<file path="src/rtl/arbiter_pkg.sv">
// Shared definitions for the micro-BESM external bus: register indices,
// bus op codes, target FSM states and the semaphore bit position.
package arbiter_pkg;

    typedef enum logic [1:0] {
        ADDR  = 2'd0,
        CMD   = 2'd1,
        RDATA = 2'd2,
        WDATA = 2'd3
    } reg_index_t;

    localparam logic [3:0] FETCH = 4'd8;
    localparam logic [3:0] DRD   = 4'd9;
    localparam logic [3:0] DWR   = 4'd10;
    localparam logic [3:0] RDMWR = 4'd11;
    localparam logic [3:0] BTRWR = 4'd12;
    localparam logic [3:0] BTRRD = 4'd13;

    localparam int SEM_BIT_DEFAULT = 55;

    typedef enum logic [1:0] {
        IDLE  = 2'd0,
        ARMED = 2'd1,
        RDOUT = 2'd2
    } target_state_t;

endpackage

</file>
<file path="src/rtl/extmem_target.sv">
// Memory-side responder of the external bus: latches the address on astb,
// does one RAM access per rd/wr strobe, auto-increments for bursts and
// sets the semaphore bit on atomic write-backs.
module extmem_target
    import arbiter_pkg::*;
#(
    parameter int AW      = 20,
    parameter int DW      = 64,
    parameter int SEM_BIT = SEM_BIT_DEFAULT
) (
    input  logic          clk,
    input  logic          reset,
    input  logic          astb,
    input  logic          rd,
    input  logic          wr,
    input  logic          atomic,
    input  logic [DW-1:0] bus_in,
    output logic [DW-1:0] bus_out,
    output logic          bus_oe,
    output logic [AW-1:0] ram_addr,
    output logic          ram_re,
    output logic          ram_we,
    output logic [DW-1:0] ram_wdata,
    input  logic [DW-1:0] ram_rdata,
    output logic          locked,
    output logic          err
);

    target_state_t state, state_nxt;
    logic [AW-1:0] addr, addr_nxt;
    logic          lock_nxt;
    logic          err_set;

    // State, address, lock and sticky error registers; reset is active-low.
    always_ff @(posedge clk or negedge reset) begin
        if (!reset) begin
            state  <= IDLE;
            addr   <= '0;
            locked <= 1'b0;
            err    <= 1'b0;
        end else begin
            state  <= state_nxt;
            addr   <= addr_nxt;
            locked <= lock_nxt;
            err    <= err | err_set;
        end
    end

    // Next-state decode plus the combinational RAM and bus drives.
    always_comb begin
        state_nxt = state;
        addr_nxt  = addr;
        lock_nxt  = locked;
        err_set   = 1'b0;
        ram_addr  = addr;
        ram_re    = 1'b0;
        ram_we    = 1'b0;
        ram_wdata = bus_in;
        bus_out   = '0;
        bus_oe    = 1'b0;

        if (atomic) begin
            ram_wdata[SEM_BIT] = 1'b1;
        end

        if (state == RDOUT) begin
            bus_out = ram_rdata;
            bus_oe  = 1'b1;
        end

        if (astb) begin
            // Address load always wins; a coincident strobe is a protocol error.
            addr_nxt  = bus_in[AW-1:0];
            state_nxt = ARMED;
            if (rd || wr) begin
                err_set = 1'b1;
            end
        end else begin
            case (state)
                IDLE: begin
                    if (rd || wr) begin
                        err_set = 1'b1;
                    end
                end
                ARMED: begin
                    if (rd) begin
                        ram_re    = 1'b1;
                        state_nxt = RDOUT;
                        // Atomic reads hold the address for the write-back.
                        if (atomic) begin
                            lock_nxt = 1'b1;
                        end else begin
                            addr_nxt = addr + AW'(1);
                        end
                        if (wr) begin
                            err_set = 1'b1;
                        end
                    end else if (wr) begin
                        ram_we   = 1'b1;
                        addr_nxt = addr + AW'(1);
                        if (atomic) begin
                            lock_nxt = 1'b0;
                        end
                    end
                end
                RDOUT: begin
                    state_nxt = ARMED;
                    if (rd || wr) begin
                        err_set = 1'b1;
                    end
                end
                default: begin
                    state_nxt = IDLE;
                end
            endcase
        end

        // Initiator abandoning an open RMW breaks the lock and flags an error.
        if (locked && !atomic) begin
            lock_nxt = 1'b0;
            err_set  = 1'b1;
        end
    end

endmodule

</file>
<file path="config.mk">
export PLATFORM = ihp-sg13g2
export DESIGN_NAME = extmem_target
export DESIGN_NICKNAME = d
export VERILOG_FILES = /design/src/rtl/arbiter_pkg.sv /design/src/rtl/extmem_target.sv
export SDC_FILE = /design/constraint.sdc
export NUM_CORES = 1
export LEC_CHECK = 0
export ABC_AREA = 1
export BUFFER_PORTS_ARGS = -buffer_cell sg13g2_buf_2
export CORE_MARGIN = 20
export CORE_UTILIZATION = 37
export DETAILED_ROUTE_END_ITERATION = 16
export PLACE_DENSITY = 0.87
export REMOVE_ABC_BUFFERS = 1
export SYNTH_ARGS = -nofsm -noshare
export SYNTH_HDL_FRONTEND = slang
export SYNTH_SLANG_ARGS = --single-unit
</file>
<file path="constraint.sdc">
create_clock -name clk -period 3.96 [get_ports clk]
set_clock_uncertainty 0.2 [all_clocks]
set_input_delay 0.594 -clock clk [delete_from_list [all_inputs] [get_ports clk]]
set_output_delay 0.594 -clock clk [all_outputs]
set_load 0.01 [all_outputs]
</file>
---- After elaboration in Yosys (flattened, before gate mapping) ----
Cells that the tools add are included.
word-level totals
  input bits .............................. 134
  word-level logic and storage cells ...... 55
  output and inout port bits .............. 153
  flip-flop bits (word level) ............. 24
operators by class
  bitwise gates (word level) .............. 1
  reductions and logical operators ........ 13
  $add $sub $neg .......................... 1
  muxes and demuxes ....................... 30
  equal/unequal tests ..................... 6
operator list
  operator               count
  $mux 20                5
  $mux 64                1
  $add 20x1->20 const B  1
  $mux 1                 20
  $ne 3x3->1 const B     2
  $pmux 2 s3             1
  $reduce_bool 2->1      3
  $reduce_bool 3->1      2
  $mux 2                 2
  $reduce_and 4->1       1
  $reduce_and 3->1       1
  $eq 2x1->1 const B     1
  $eq 2x2->1 const B     1
  $logic_not 2->1        1
  $ne 2x1->1 const B     1
  $ne 2x2->1 const B     1
  $pmux 1 s2             1
  $reduce_and 2->1       1
  $reduce_or 2->1        1
  $logic_and 1x1->1      1
  $logic_not 1->1        1
  $logic_or 1x1->1       1
  $or 1x1->1             1

---- Longest topological paths before layout ----
Gate-level depths: netlist of run 1.
  word-level depth ........................ 6
  gate-level depth with buffers ........... 12
  depth with buffers taken out ............ 12

---- Least setup slack after synthesis of run 1 ----
No wires, ideal clock.
  path kind ............................... register to register
  start ................................... reg addr[1] (netlist: ram_addr[1])
  end ..................................... reg addr[19] (netlist: ram_addr[19])
  data arrival time ....................... 1.592 ns
  path slack .............................. 2.049 ns
  period minus slack after synthesis ...... 1.911 ns
  required time ........................... 3.641 ns
  stages on the path, launching flop included .. 13
  path buffers ............................ 0
  setup time .............................. 0.119 ns
  path through ............................ dfrbpq_1 nand2_2 nor3_2 nand4_1 nor3_2 nand4_1 nor3_2 nand3_1 nor3_2 nand2_2 nand2_2 nand3_1 nand2_1
between the ends
  longest elaborated chain between the ends .. 5
  elaborated cells between the ends (all ways) .. 6
  classes of those cells .................. add/sub: 1; mux: 5
ends and longest elaborated chain
  item                               line                                       source
  from (decl)                        extmem_target.sv:30                        logic [AW-1:0] addr, addr_nxt;
  from (signal assigned)             extmem_target.sv:43                        addr <= addr_nxt;
  $add 20x1->20 *                    extmem_target.sv:93, extmem_target.sv:100
  $mux 20, on equally long branches  extmem_target.sv:98, extmem_target.sv:90
  $mux 20 *                          extmem_target.sv:86                        if (rd) begin
  $mux 20 *                          extmem_target.sv:79                        case (state)
  $mux 20 *                          extmem_target.sv:71                        if (astb) begin
Every way passes the cells marked *; elsewhere a longest branch is shown, timed or not. The select of a mux whose other input is x is not followed.
A chain may end at the register's enable or synchronous reset.

---- Worst setup path after layout of run 1 ----
  start ................................... reg state[1]
  end ..................................... out bus_out[56]
between the ends
  longest elaborated chain between the ends .. 2
ends and longest elaborated chain
  item                    line                 source
  from (decl)             extmem_target.sv:29  target_state_t state, state_nxt;
  from (signal assigned)  extmem_target.sv:42  state <= state_nxt;
  $eq 2x2->1              extmem_target.sv:66  if (state == RDOUT) begin
  $mux 64                 extmem_target.sv:66
  to (decl)               extmem_target.sv:18  output logic [DW-1:0] bus_out,
No other way between the ends.

==> metrics.md, run 1 <==
| Metric | Value |
|---|---|
| Status | completed |
| Non-Filler Instances | 446 |
| Mean post-synth cell area | approximately 12 sq um |
| Via density per instance | ~5.3 |
| Clock-pin slew on the worst setup and hold paths | 50 ps |
| Cells after Synth | 297 |
| WHS Endpoint | locked |
| CP endpoint kind | primary output |
| Dominant cells by area after synthesis | dfrbpq_1 34%, nor2b_1 17%, buf_1 15% |
| HP Class | flip-flop to flip-flop |
| Synthesized area | 0.003482 sq mm |
| Arr. time, crit path | about 1600 ps |
| Via count | 2347 |
| Worst reg2reg path depth | 12 |
| Post-synth top area cell | dfrbpq_1 |
| GP Congestion | approximately 0.7 |
| Power Density | 123.3 mW/mm^2 |
| Seq cells post-synth | 24 |
| Yosys warnings | 1 |
| Die width | 137.0 um |
| Setup TNS | 0 ps |
| Hold Crit Depth | 2 |
| WL Metal4 | 380 um |
| Worst setup margin | around 1500 ps |
| First-pass GRT wire length | 20.01 mm |
| Clock tree buffer depth | 2 |
| Crit Path Category | flip-flop to primary output |
| Inst Count DP | 441 |
| Metal3 wire length | 7.938 mm |
| Clk root buf | buf_4 |
| CTS H-tree depth | 2 |
| Hold Fails Final Rpt | 0 |
| Total of max-cap violations | 0 |
| Count leader, synth | buf_1 |
| Final antenna-violating net count | 0 |
| Final period util | 61.13% |
| Post-synth top cells | 73 x buf_1, 65 x nor2b_1, 25 x inv_1 |
| Area of the multi-input gates | 0.001640 sq mm |
| Remaining Overflow, GRT | 0 |
| Reg2reg setup slack | between 1500 and 2000 ps |
| Worst skew pair latency | 190 ps |
| R2r startpoint | ram_addr[1] |
| Max-fanout violation count | 0 |
| Port Buffers | 200 |
| Final setup fails | 0 |
| CP max stage cell | buf_1 |
| TritonCTS clock tree | done |
| Top cell by count, worst path | buf_1 |
| FMAX | 0.4131 GHz |
| Critical path startpoint category | flip-flop |
| HPWL Detailed | 13.00 mm |
| GR Util All Layers | 10.15% |
| Lkg Pwr | 271.2 nW |
| Most used DFF post-synth | dfrbpq_1 |
| Core area | 0.008753 sq mm |
| Starting Density | 39.78% |
| Post-layout net count | 582 |
| Slew HR | 85.30% |
| Synth top area share | 33.77% |
| Total wire length | approximately 15 mm |
| Largest net degree at the start of global routing | 9 |
| Io pins | 287 |
| Number of diodes | 0 |
| Clock buffer count from CTS | 5 |
| P&R area growth vs syn | 42.52% |
| Slew @ Worst Pin | around 370 ps |
| Wire per inst | 32.96 um |
| RSZ-0062 raised after global routing | false |
| Initial antenna violation count | 0 |
| Vias in the first global route | 2501 |
| Synth cell types | 20 |
| Worst slack, placed | 1766 ps |
| Die height | 137.0 um |
| Ordered cell list for the critical path | inv_1 > nor2_1 > inv_1 > buf_1 > buf_1 > buf_1 > buf_1 > buf_1 > nor2b_1 > buf_2 |
| Setup bufs post-CTS | 0 |
| Tmin final | 2421 ps |
| TAP cells | 0 |
| Register Area | 0.001176 sq mm |
| Critical-path maximum fanout | 8 |
| Slew Limit Fails | 0 |
| Top Layer Used | Metal5 |
| Pre-Repair DR Iteration Count | 4 |
| Critical hold path startpoint | locked |
| Final core occ | roughly 57% |
| Post_cts resized | 0 |
| Post-route Metal2 wirelength | 5.412 mm |
| Largest stage delay on the critical path | 190 ps |
| DRT iter0 DRCs | 112 |
| Die area | between 0.015 and 0.02 sq mm |
| Fill cell count | 502 |
| Share of cells above drive strength 1 | a little under half |
| Peak VDD IR | roughly 0.0017 V |
| Post-CTS Hold Fix Bufs | 0 |
| Required @ worst endpoint | 3170 ps |
| Rows | 24 |
| Worst Hold Margin | 125.2 ps |
| Clk sinks | 24 |
| Terminus of the critical flop-to-flop path | ram_addr[19] |
| Post-synthesis sequential area ratio | 33.77% |
| Drc violations | 0 |
==> cell families after synthesis <==
kind of cell	count (synthesis)	synth area share (%)
AND/OR/NAND/NOR	131	33.56
XOR/XNOR	8	3.335
flip-flops	24	33.77
buffers and inverters	98	19.13
AO/OA/AOI/OAI	36	10.20
==> placed cells by master, fill, tap and decap left out, types with 8 or more instances in the layout <==
cell type	count
buf_2	200
nor2b_1	65
inv_1	25
dfrbpq_1	24
nand2_1	19
nor2_1	18
buf_1	17
o21ai_1	16
nand3_1	10
a22oi_1	10
a21oi_1	8
==> per-stage QoR <==
stage / total power [mW] / cell area (sq um)
floorplan: 0.4273 / 2952
global placement: 0.5124 / 4890
detailed placement: 0.5178 / 4890
CTS: 0.6153 / 4962
global route: 0.6379 / 4962
finish: 0.6117 / 4962
==> sequential cells by signal, indices dropped and copies added, names as in the netlist <==
register and count:
ram_addr 20, state 2, err 1, locked 1
==> power by group <==
group / internal (mW) / switching, mW / total [mW]
Clock: 0.0466 / 0.0509 / 0.0977
Sequential: 0.350 / 0.0158 / 0.366
Combinational: 0.0773 / 0.0704 / 0.148
==> worst max-delay path: cells and delay by family (launching register included) <==
family / cells / cell delay (ps)
buf+inv: 8 / 1120
flops: 1 / 180
simple gates: 2 / 110
==> how the worst max path moves through the flow <==
stage	slack (ps)	cells past startpoint	start	end
3_3_place_gp	1840	10	state[1]	bus_out[10]
6_report	1540	10	state[1]	bus_out[56]
5_1_grt	1370	10	state[1]	bus_out[56]
3_5_place_dp	1770	10	state[1]	bus_out[56]
4_1_cts	1550	10	state[1]	bus_out[56]
2_1_floorplan	2050	12	ram_addr[1]	ram_addr[19]
==> final cells by class <==
cell class              count  share of cell area [%]
multi-input cells         175                   33.05
inverters                  25                   2.742
flip-flops and latches     24                   23.69
clock buffers               5                   1.463
repair buffers            217                   39.05
==> per-layer routing <==
layer | track usage [%] | up-vias
Metal5 | 2.533 | -
Metal4 | 0.09790 | 32
Metal3 | 19.43 | 86
Metal2 | 17.84 | 1031
Metal1 | - | 1198
Note: power is estimated with default switching activity, not from simulation.
==> run 2, diff against run 1 <==
- ABC_AREA: 1 -> 0
- CORE_UTILIZATION: 37 -> 35
- PLACE_DENSITY: 0.87 -> 0.83
- clock period: 3.96 -> 2.5 ns (I/O delays scaled with it)
==> run 2 against run 1 <==
  * Combinational power is 32% higher
  * Critical path depth is 4 lower
  * Synthesized cell count is 6.1% lower
  * Critical endpoint is now bus_out[30]
  * Highest routed layer unchanged
  * Wire length hardly changed
  * Final cell count is 4.0% lower
  * Area after synthesis is 0.10% higher
  * Sequential cell count stayed put
==> metrics.md, run 2 <==
| Metric | Value |
|---|---|
| Clock power share | 16.1% (was 16.0%) |
| Die area | 0.01954 sq mm (was 0.01877 sq mm) |
| Post-synth top cells | 76 x buf_1, 69 x and2_1, 24 x dfrbpq_1, 24 x nand2_1, 21 x o21ai_1 (was 73 x buf_1, 65 x nor2b_1, 25 x inv_1) |
| Total wire length | 14.71 mm (was 14.70 mm) |
| Number of diodes | 0 (unchanged) |
| Arr. time, crit path | 1300 ps (was 1630 ps) |
| Clock tree buffer depth | 2 (unchanged) |
| Critical-path maximum fanout | 7 (was 8) |
| Seq cells post-synth | 24 (unchanged) |
| Worst slack, placed | 768.3 ps (was 1766 ps) |
| Die height | 139.8 um (was 137.0 um) |
| Drc violations | 0 (unchanged) |
| Post-layout net count | 564 (was 582) |
| Tmin final | 1876 ps |
| Ordered cell list for the critical path | nor2b_1 > buf_1 > buf_1 > buf_1 > and2_1 > buf_2 (was inv_1 > nor2_1 > inv_1 > buf_1 > buf_1 > buf_1 > buf_1 > buf_1 > nor2b_1 > buf_2) |
| FMAX | 0.5332 GHz |
| GP Congestion | 0.7145 (was 0.6905) |
| Wire per inst | 34.38 um (was 32.96 um) |
| Share of cells above drive strength 1 | 47.90% (was 47.98%) |
| RSZ-0062 raised after global routing | false (unchanged) |
| CP max stage cell | nor2b_1 (was buf_1) |
| Yosys warnings | 1 (unchanged) |
| Hold Fails Final Rpt | 0 (unchanged) |
| Required @ worst endpoint | 1920 ps (was 3170 ps) |
| Critical path startpoint category | flip-flop (unchanged) |
| Worst Path Buf+Inv | 4 (was 8) |
| Pre-Repair DR Iteration Count | 4 (unchanged) |
| Sequential Power Share | 62.6% (was 59.9%) |
| HPWL Detailed | 13.26 mm (was 13.00 mm) |
| Io pins | 287 (unchanged) |
| Commonest non-fill, non-tap cell in the layout | buf_2 (unchanged) |
| Clk sinks | 24 (unchanged) |
| Rows | 25 (was 24) |
| Post-synth top area cell | dfrbpq_1 (unchanged) |
| Area of the multi-input gates | 0.001691 sq mm (was 0.001640 sq mm) |
| Die width | 139.8 um (was 137.0 um) |
| Dominant cells by area after synthesis | dfrbpq_1 34%, and2_1 18%, buf_1 16% (was dfrbpq_1 34%, nor2b_1 17%, buf_1 15%) |
| Vias in the first global route | 2213 (was 2501) |
| Cells after Synth | 279 (was 297) |
| Power Density | 186.1 mW/mm^2 (was 123.3 mW/mm^2) |
| Core area | 0.009390 sq mm (was 0.008753 sq mm) |
| Register Area | 0.001176 sq mm (unchanged) |
| Switching Share | 20.79% (was 22.42%) |
| Total of max-cap violations | 0 (unchanged) |
| Most used DFF post-synth | dfrbpq_1 (unchanged) |
| Fill cell count | 579 (was 502) |
| Status | completed (unchanged) |
| Via density per instance | 5.304 (was 5.262) |
| Synth cell types | 23 (was 20) |
| Post-synthesis sequential area ratio | 33.73% (was 33.77%) |
| TritonCTS clock tree | done (unchanged) |
| Largest stage delay on the critical path | 220 ps (was 190 ps) |
| Clk root buf | buf_4 (unchanged) |
| P&R area growth vs syn | 41.33% (was 42.52%) |
| Final antenna-violating net count | 0 (unchanged) |
| Port Buffers | 200 (unchanged) |
| CP endpoint kind | primary output (unchanged) |
| Largest net degree at the start of global routing | 9 (unchanged) |
| CTS H-tree depth | 2 (unchanged) |
| Clock buffer count from CTS | 5 (unchanged) |
| Via count | 2270 (was 2347) |
| Setup bufs post-CTS | 0 (unchanged) |
| Final setup fails | 0 (unchanged) |
| Slew @ Worst Pin | 270.7 ps (was 368.5 ps) |
| DRT iter0 DRCs | 83 (was 112) |
| Switching power | 190.5 uW (was 137.1 uW) |
| Max reg flops | 20 (unchanged) |
| Top cell by count, worst path | buf_1 (unchanged) |
| Initial antenna violation count | 0 (unchanged) |
| GR Util All Layers | 9.637% (was 10.15%) |
| Remaining Overflow, GRT | 0 (unchanged) |
| Max-fanout violation count | 0 (unchanged) |
| Most frequent cells in the layout | 200 x buf_2, 69 x and2_1, 24 x nand2_1, 24 x dfrbpq_1, 23 x buf_1 (was 200 x buf_2, 65 x nor2b_1, 25 x inv_1) |
| Slew Limit Fails | 0 (unchanged) |
| Comb pwr share | 21.2% (was 24.2%) |
| Worst setup margin | 624.4 ps (was 1539 ps) |
| Post_cts resized | 0 (unchanged) |
| Setup TNS | 0 ps (unchanged) |
| Slew HR | 89.20% (was 85.30%) |
| Lkg Pwr | 309.7 nW (was 271.2 nW) |
| Cell-internal power | 725.8 uW (was 474.3 uW) |
| Synth top area share | 33.73% (was 33.77%) |
| Peak VDD IR | 0.001588 V (was 0.001748 V) |
| Delay-heaviest family, CP | buffers and inverters (unchanged) |
| Crit Path Category | flip-flop to primary output (unchanged) |
| Post-CTS Hold Fix Bufs | 0 (unchanged) |
| Mean post-synth cell area | 12.49 sq um (was 11.72 sq um) |
| Worst skew pair latency | 190 ps (about the same) |
| Count leader, synth | buf_1 (unchanged) |
| Synthesized area | 0.003485 sq mm (was 0.003482 sq mm) |
| First-pass GRT wire length | 19.52 mm (was 20.01 mm) |
| TAP cells | 0 (unchanged) |
| HP Class | flip-flop to flip-flop (unchanged) |
| Clock-pin slew on the worst setup and hold paths | 40 ps (was 50 ps) |
| Final period util | around three quarters |
| Starting Density | 37.12% (was 39.78%) |
==> run 2: changes by cell type in the layout (fill, tap and decap cells not counted), sizes merged, moves of 6 or more <==
cell | before | now
xor2 | 2 | 18
nor3 | 7 | 1
buf | 222 | 228
nor2 | 20 | 5
nor2b | 65 | 1
nand4 | 3 | 10
a22oi | 10 | 0
inv | 25 | 1
and2 | 0 | 69
==> run 2: path summary, 6_finish.rpt <==
check / startpoint / to / slack, ps / cells after the start
max reg2reg: ram_addr[1] / ram_addr[11] / 890 / 6
min: err / err / 120 / 2
min reg2reg: err / err / 120 / 2
max: state[1] / bus_out[30] / 620 / 6
min in group asynchronous: reset / ram_addr[11] / 170 / 1
max in group asynchronous: reset / locked / 1420 / 3
==> run 2: layout make-up <==
cell class              instances  share of cell area [%]
repair buffers                223                   40.22
multi-input cells             175                   34.33
flip-flops and latches         24                   23.87
clock buffers                   5                   1.473
inverters                       1                  0.1105
==> run 2: kinds of logic (layout without fill, tap and decap cells) <==
logic type / count (synthesis) / count (layout) / synth area share (%)
AO/OA/AOI/OAI: 24 / 24 / 6.247
XOR/XNOR: 20 / 20 / 8.329
buffers and inverters: 80 / 229 / 17.75
flip-flops: 24 / 24 / 33.73
multiplexers: 1 / 1 / 0.5206
AND/OR/NAND/NOR: 130 / 130 / 33.42
==> run 2: layer usage <==
metal	GRT usage, %	wire, um	vias to the layer above
Metal1	-	-	1145
Metal2	19.74	6419	1066
Metal3	17.77	7746	45
Metal4	0	142	14
Metal5	1.026	406	-
==> run 2: power groups by stage <==
stage          registers, mW  clock network [mW]  logic, mW
3_5_place_dp           0.580                   0      0.196
5_1_grt                0.577               0.166      0.211
6_report               0.574               0.148      0.195
3_3_place_gp           0.578                   0      0.191
4_1_cts                0.574               0.154      0.197
2_1_floorplan          0.580                   0     0.0580
==> run 2: through the flow <==
step                instances  util (%)  hold slack (ps)  power (mW)  instance area, sq um
floorplan                 200         -            113.1      0.6381                  2872
global placement          423     51.69            110.7      0.7699                  4854
detailed placement        423     51.69            116.2      0.7755                  4854
CTS                       428     52.46            129.6      0.9246                  4926
global route              428     52.46            147.1      0.9537                  4926
finish                    428     52.46            124.9      0.9166                  4926
==> run 2: worst reg2reg max path, stage delays in order, from the launching register on <==
cell and delay, ps:
dfrbpq_1 250, and4_1 250, and4_1 260, buf_1 160, nand4_1 140, xor2_1 130
o21ai_1 100
==> run 3, diff against run 2 <==
- CORE_UTILIZATION: 35 -> 31
- PLACE_DENSITY: 0.83 -> 0.78
- clock period: 2.5 -> 1.52 ns (I/O delays scaled with it)
==> run 3 against run 2 <==
  * Global-route usage down 0.70 points
  * First-iteration DRC count up 23%
  * Utilization down 5.1 points
  * Sequential cell count unchanged
  * Die area up 9.1%
  * Cell area up 3.7%
  * Final cell count up 3.0%
  * Sequential share of layout area down 0.86 points
  * Wire length up 2.0%
  * Worst setup slack worse by 540 ps
  * Clock-buffer cell count unchanged
  * Total power up 68%
  * Critical path type unchanged
  * Largest cell class unchanged
  * Largest power group unchanged
==> metrics.md, run 3 (synthesized netlist as in run 2, its figures left out) <==
| Metric | Value |
|---|---|
| Number of diodes | 0 (unchanged) |
| Via count | 2335 (was 2270) |
| CTS H-tree depth | 2 (unchanged) |
| Worst skew pair latency | 190 ps (about the same) |
| Arr. time, crit path | 1000 ps (was 1300 ps) |
| Final antenna-violating net count | 0 (unchanged) |
| Vias in the first global route | 2322 (was 2213) |
| Total of max-cap violations | 0 (unchanged) |
| Total wire length | 15.00 mm (was 14.71 mm) |
| Final period util | 94.12% |
| Final setup fails | 0 (unchanged) |
| Setup TNS | 0 ps (unchanged) |
| Core area | 0.01078 sq mm (was 0.009390 sq mm) |
| P&R area growth vs syn | 46.59% (was 41.33%) |
| Commonest non-fill, non-tap cell in the layout | buf_2 (unchanged) |
| Starting Density | 32.34% (was 37.12%) |
| Die area | 0.02133 sq mm (was 0.01954 sq mm) |
| Worst Hold Margin | 3.762 ps (was 124.9 ps) |
| First-pass GRT wire length | 20.05 mm (was 19.52 mm) |
| GP Congestion | 0.7074 (was 0.7145) |
| Post-layout net count | 577 (was 564) |
| Status | completed (unchanged) |
| Tmin final | around 1400 ps |
| HPWL Detailed | 13.29 mm (was 13.26 mm) |
| Largest net degree at the start of global routing | 9 (unchanged) |
| Required @ worst endpoint | 1090 ps (was 1920 ps) |
| Port Buffers | 200 (unchanged) |
| Rows | 27 (was 25) |
| Slew @ Worst Pin | 227.9 ps (was 270.7 ps) |
| Slew HR | 90.91% (was 89.20%) |
| DRT iter0 DRCs | 102 (was 83) |
| Max reg flops | 20 (unchanged) |
| Power Density | 300.7 mW/mm^2 (was 186.1 mW/mm^2) |
| FMAX | 0.6990 GHz |
| Crit Path Category | flip-flop to primary output (unchanged) |
| Clk root buf | buf_4 (unchanged) |
| Pwr Total | 1.536 mW (was 916.6 uW) |
| Critical-path maximum fanout | 8 (was 7) |
| GR Util All Layers | 8.933% (was 9.637%) |
| Critical path startpoint category | flip-flop (unchanged) |
| Clock tree buffer depth | 2 (unchanged) |
| CP endpoint kind | primary output (unchanged) |
| Remaining Overflow, GRT | 0 (unchanged) |
| Area of the multi-input gates | 0.001695 sq mm (was 0.001691 sq mm) |
| Most frequent cells in the layout | 206 x buf_2, 69 x and2_1, 24 x nand2_1, 24 x dfrbpq_1, 23 x buf_1 (was 200 x buf_2, 69 x and2_1, 24 x nand2_1, 24 x dfrbpq_1, 23 x buf_1) |
| Initial antenna violation count | 0 (unchanged) |
| Peak VDD IR | 0.002669 V (was 0.001588 V) |
| Register Area | 0.001176 sq mm (unchanged) |
| TAP cells | 0 (unchanged) |
| TritonCTS clock tree | done (unchanged) |
| Share of cells above drive strength 1 | 48.98% (was 47.90%) |
| Clock buffer count from CTS | 5 (unchanged) |
| Io pins | 287 (unchanged) |
| Max-fanout violation count | 0 (unchanged) |
| HP Class | primary input to flip-flop (was flip-flop to flip-flop) |
| Lkg Pwr | 386.8 nW (was 309.7 nW) |
| Pre-Repair DR Iteration Count | 4 (unchanged) |
| Clock-pin slew on the worst setup and hold paths | 40 ps (about the same) |
| Die width | 146.0 um (was 139.8 um) |
| Fill cell count | 680 (was 579) |
| Wire per inst | 34.02 um (was 34.38 um) |
| Die height | 146.0 um (was 139.8 um) |
| Via density per instance | 5.295 (was 5.304) |
| DP Area | 0.004961 sq mm (was 0.004854 sq mm) |
| Clk sinks | 24 (unchanged) |
| Finished Cell Area | 0.005109 sq mm (was 0.004926 sq mm) |
| Drc violations | 0 (unchanged) |
| Hold Fails Final Rpt | 0 (unchanged) |
| Slew Limit Fails | 0 (unchanged) |
run 3: cell count changes in the layout (fill, tap and decap cells not counted):
cell / previous run / this run
buf_4: 5 / 7
buf_8: 0 / 2
nor2b_1: 1 / 0
nor2b_2: 0 / 1
dlygate4sd3_1: 0 / 3
buf_2: 200 / 206
run 3: where the power goes:
part           switching, mW  internal, mW  total [mW]
clock                  0.128         0.121       0.250
combinational          0.162         0.186       0.349
sequential            0.0350         0.903       0.938
total                  0.326          1.21        1.54
run 3: per-stage QoR:
stage / setup slack [ps] / util, % / instances
floorplan: -477.4 / - / 200
global placement: 107.3 / 46.03 / 431
detailed placement: 83.83 / 46.03 / 431
CTS: 13.63 / 47.19 / 439
global route: -10.33 / 47.41 / 441
finish: 89.33 / 47.41 / 441
run 3: final cells by class:
class | count | area share, %
sequential | 24 | 23.01
inverter | 1 | 0.1065
timing repair buffer | 236 | 42.29
clock buffer | 5 | 1.420
multi-input combinational | 175 | 33.17
run 3: worst max-delay path, cell delays in order, from the launching register on:
cell	delay [ps]
dfrbpq_1	200
nor2b_2	140
buf_4	130
buf_1	130
and2_1	120
buf_2	90
run 3: routing by layer:
| layer | wire length [um] | up-vias | track usage (%) |
|---|---|---|---|
| Metal5 | 752 | - | 1.776 |
| Metal4 | 270 | 34 | 0.1509 |
| Metal3 | 8224 | 62 | 17.18 |
| Metal2 | 5753 | 1065 | 16.14 |
| Metal1 | - | 1174 | - |
run 3: path summary, 6_finish.rpt:
check	slack, ps	start	to	cells after the start
max reg2reg	100	ram_addr[1]	ram_addr[11]	6
min reg2reg	120	err	err	2
max in group asynchronous	780	reset	ram_addr[19]	2
min in group asynchronous	50	reset	ram_addr[8]	1
min	4	bus_in[5]	ram_addr[5]	3
max	90	state[1]	bus_out[0]	5
run 3: what timing repair did:
item                                    CTS  global route
resized for setup                         1             5
endpoints found under the setup margin   43            43
endpoints found under the hold margin     3             0
gates cloned                              0             0
hold buffers                              3             0
setup buffers                             0             2
pin swaps                                 0             0
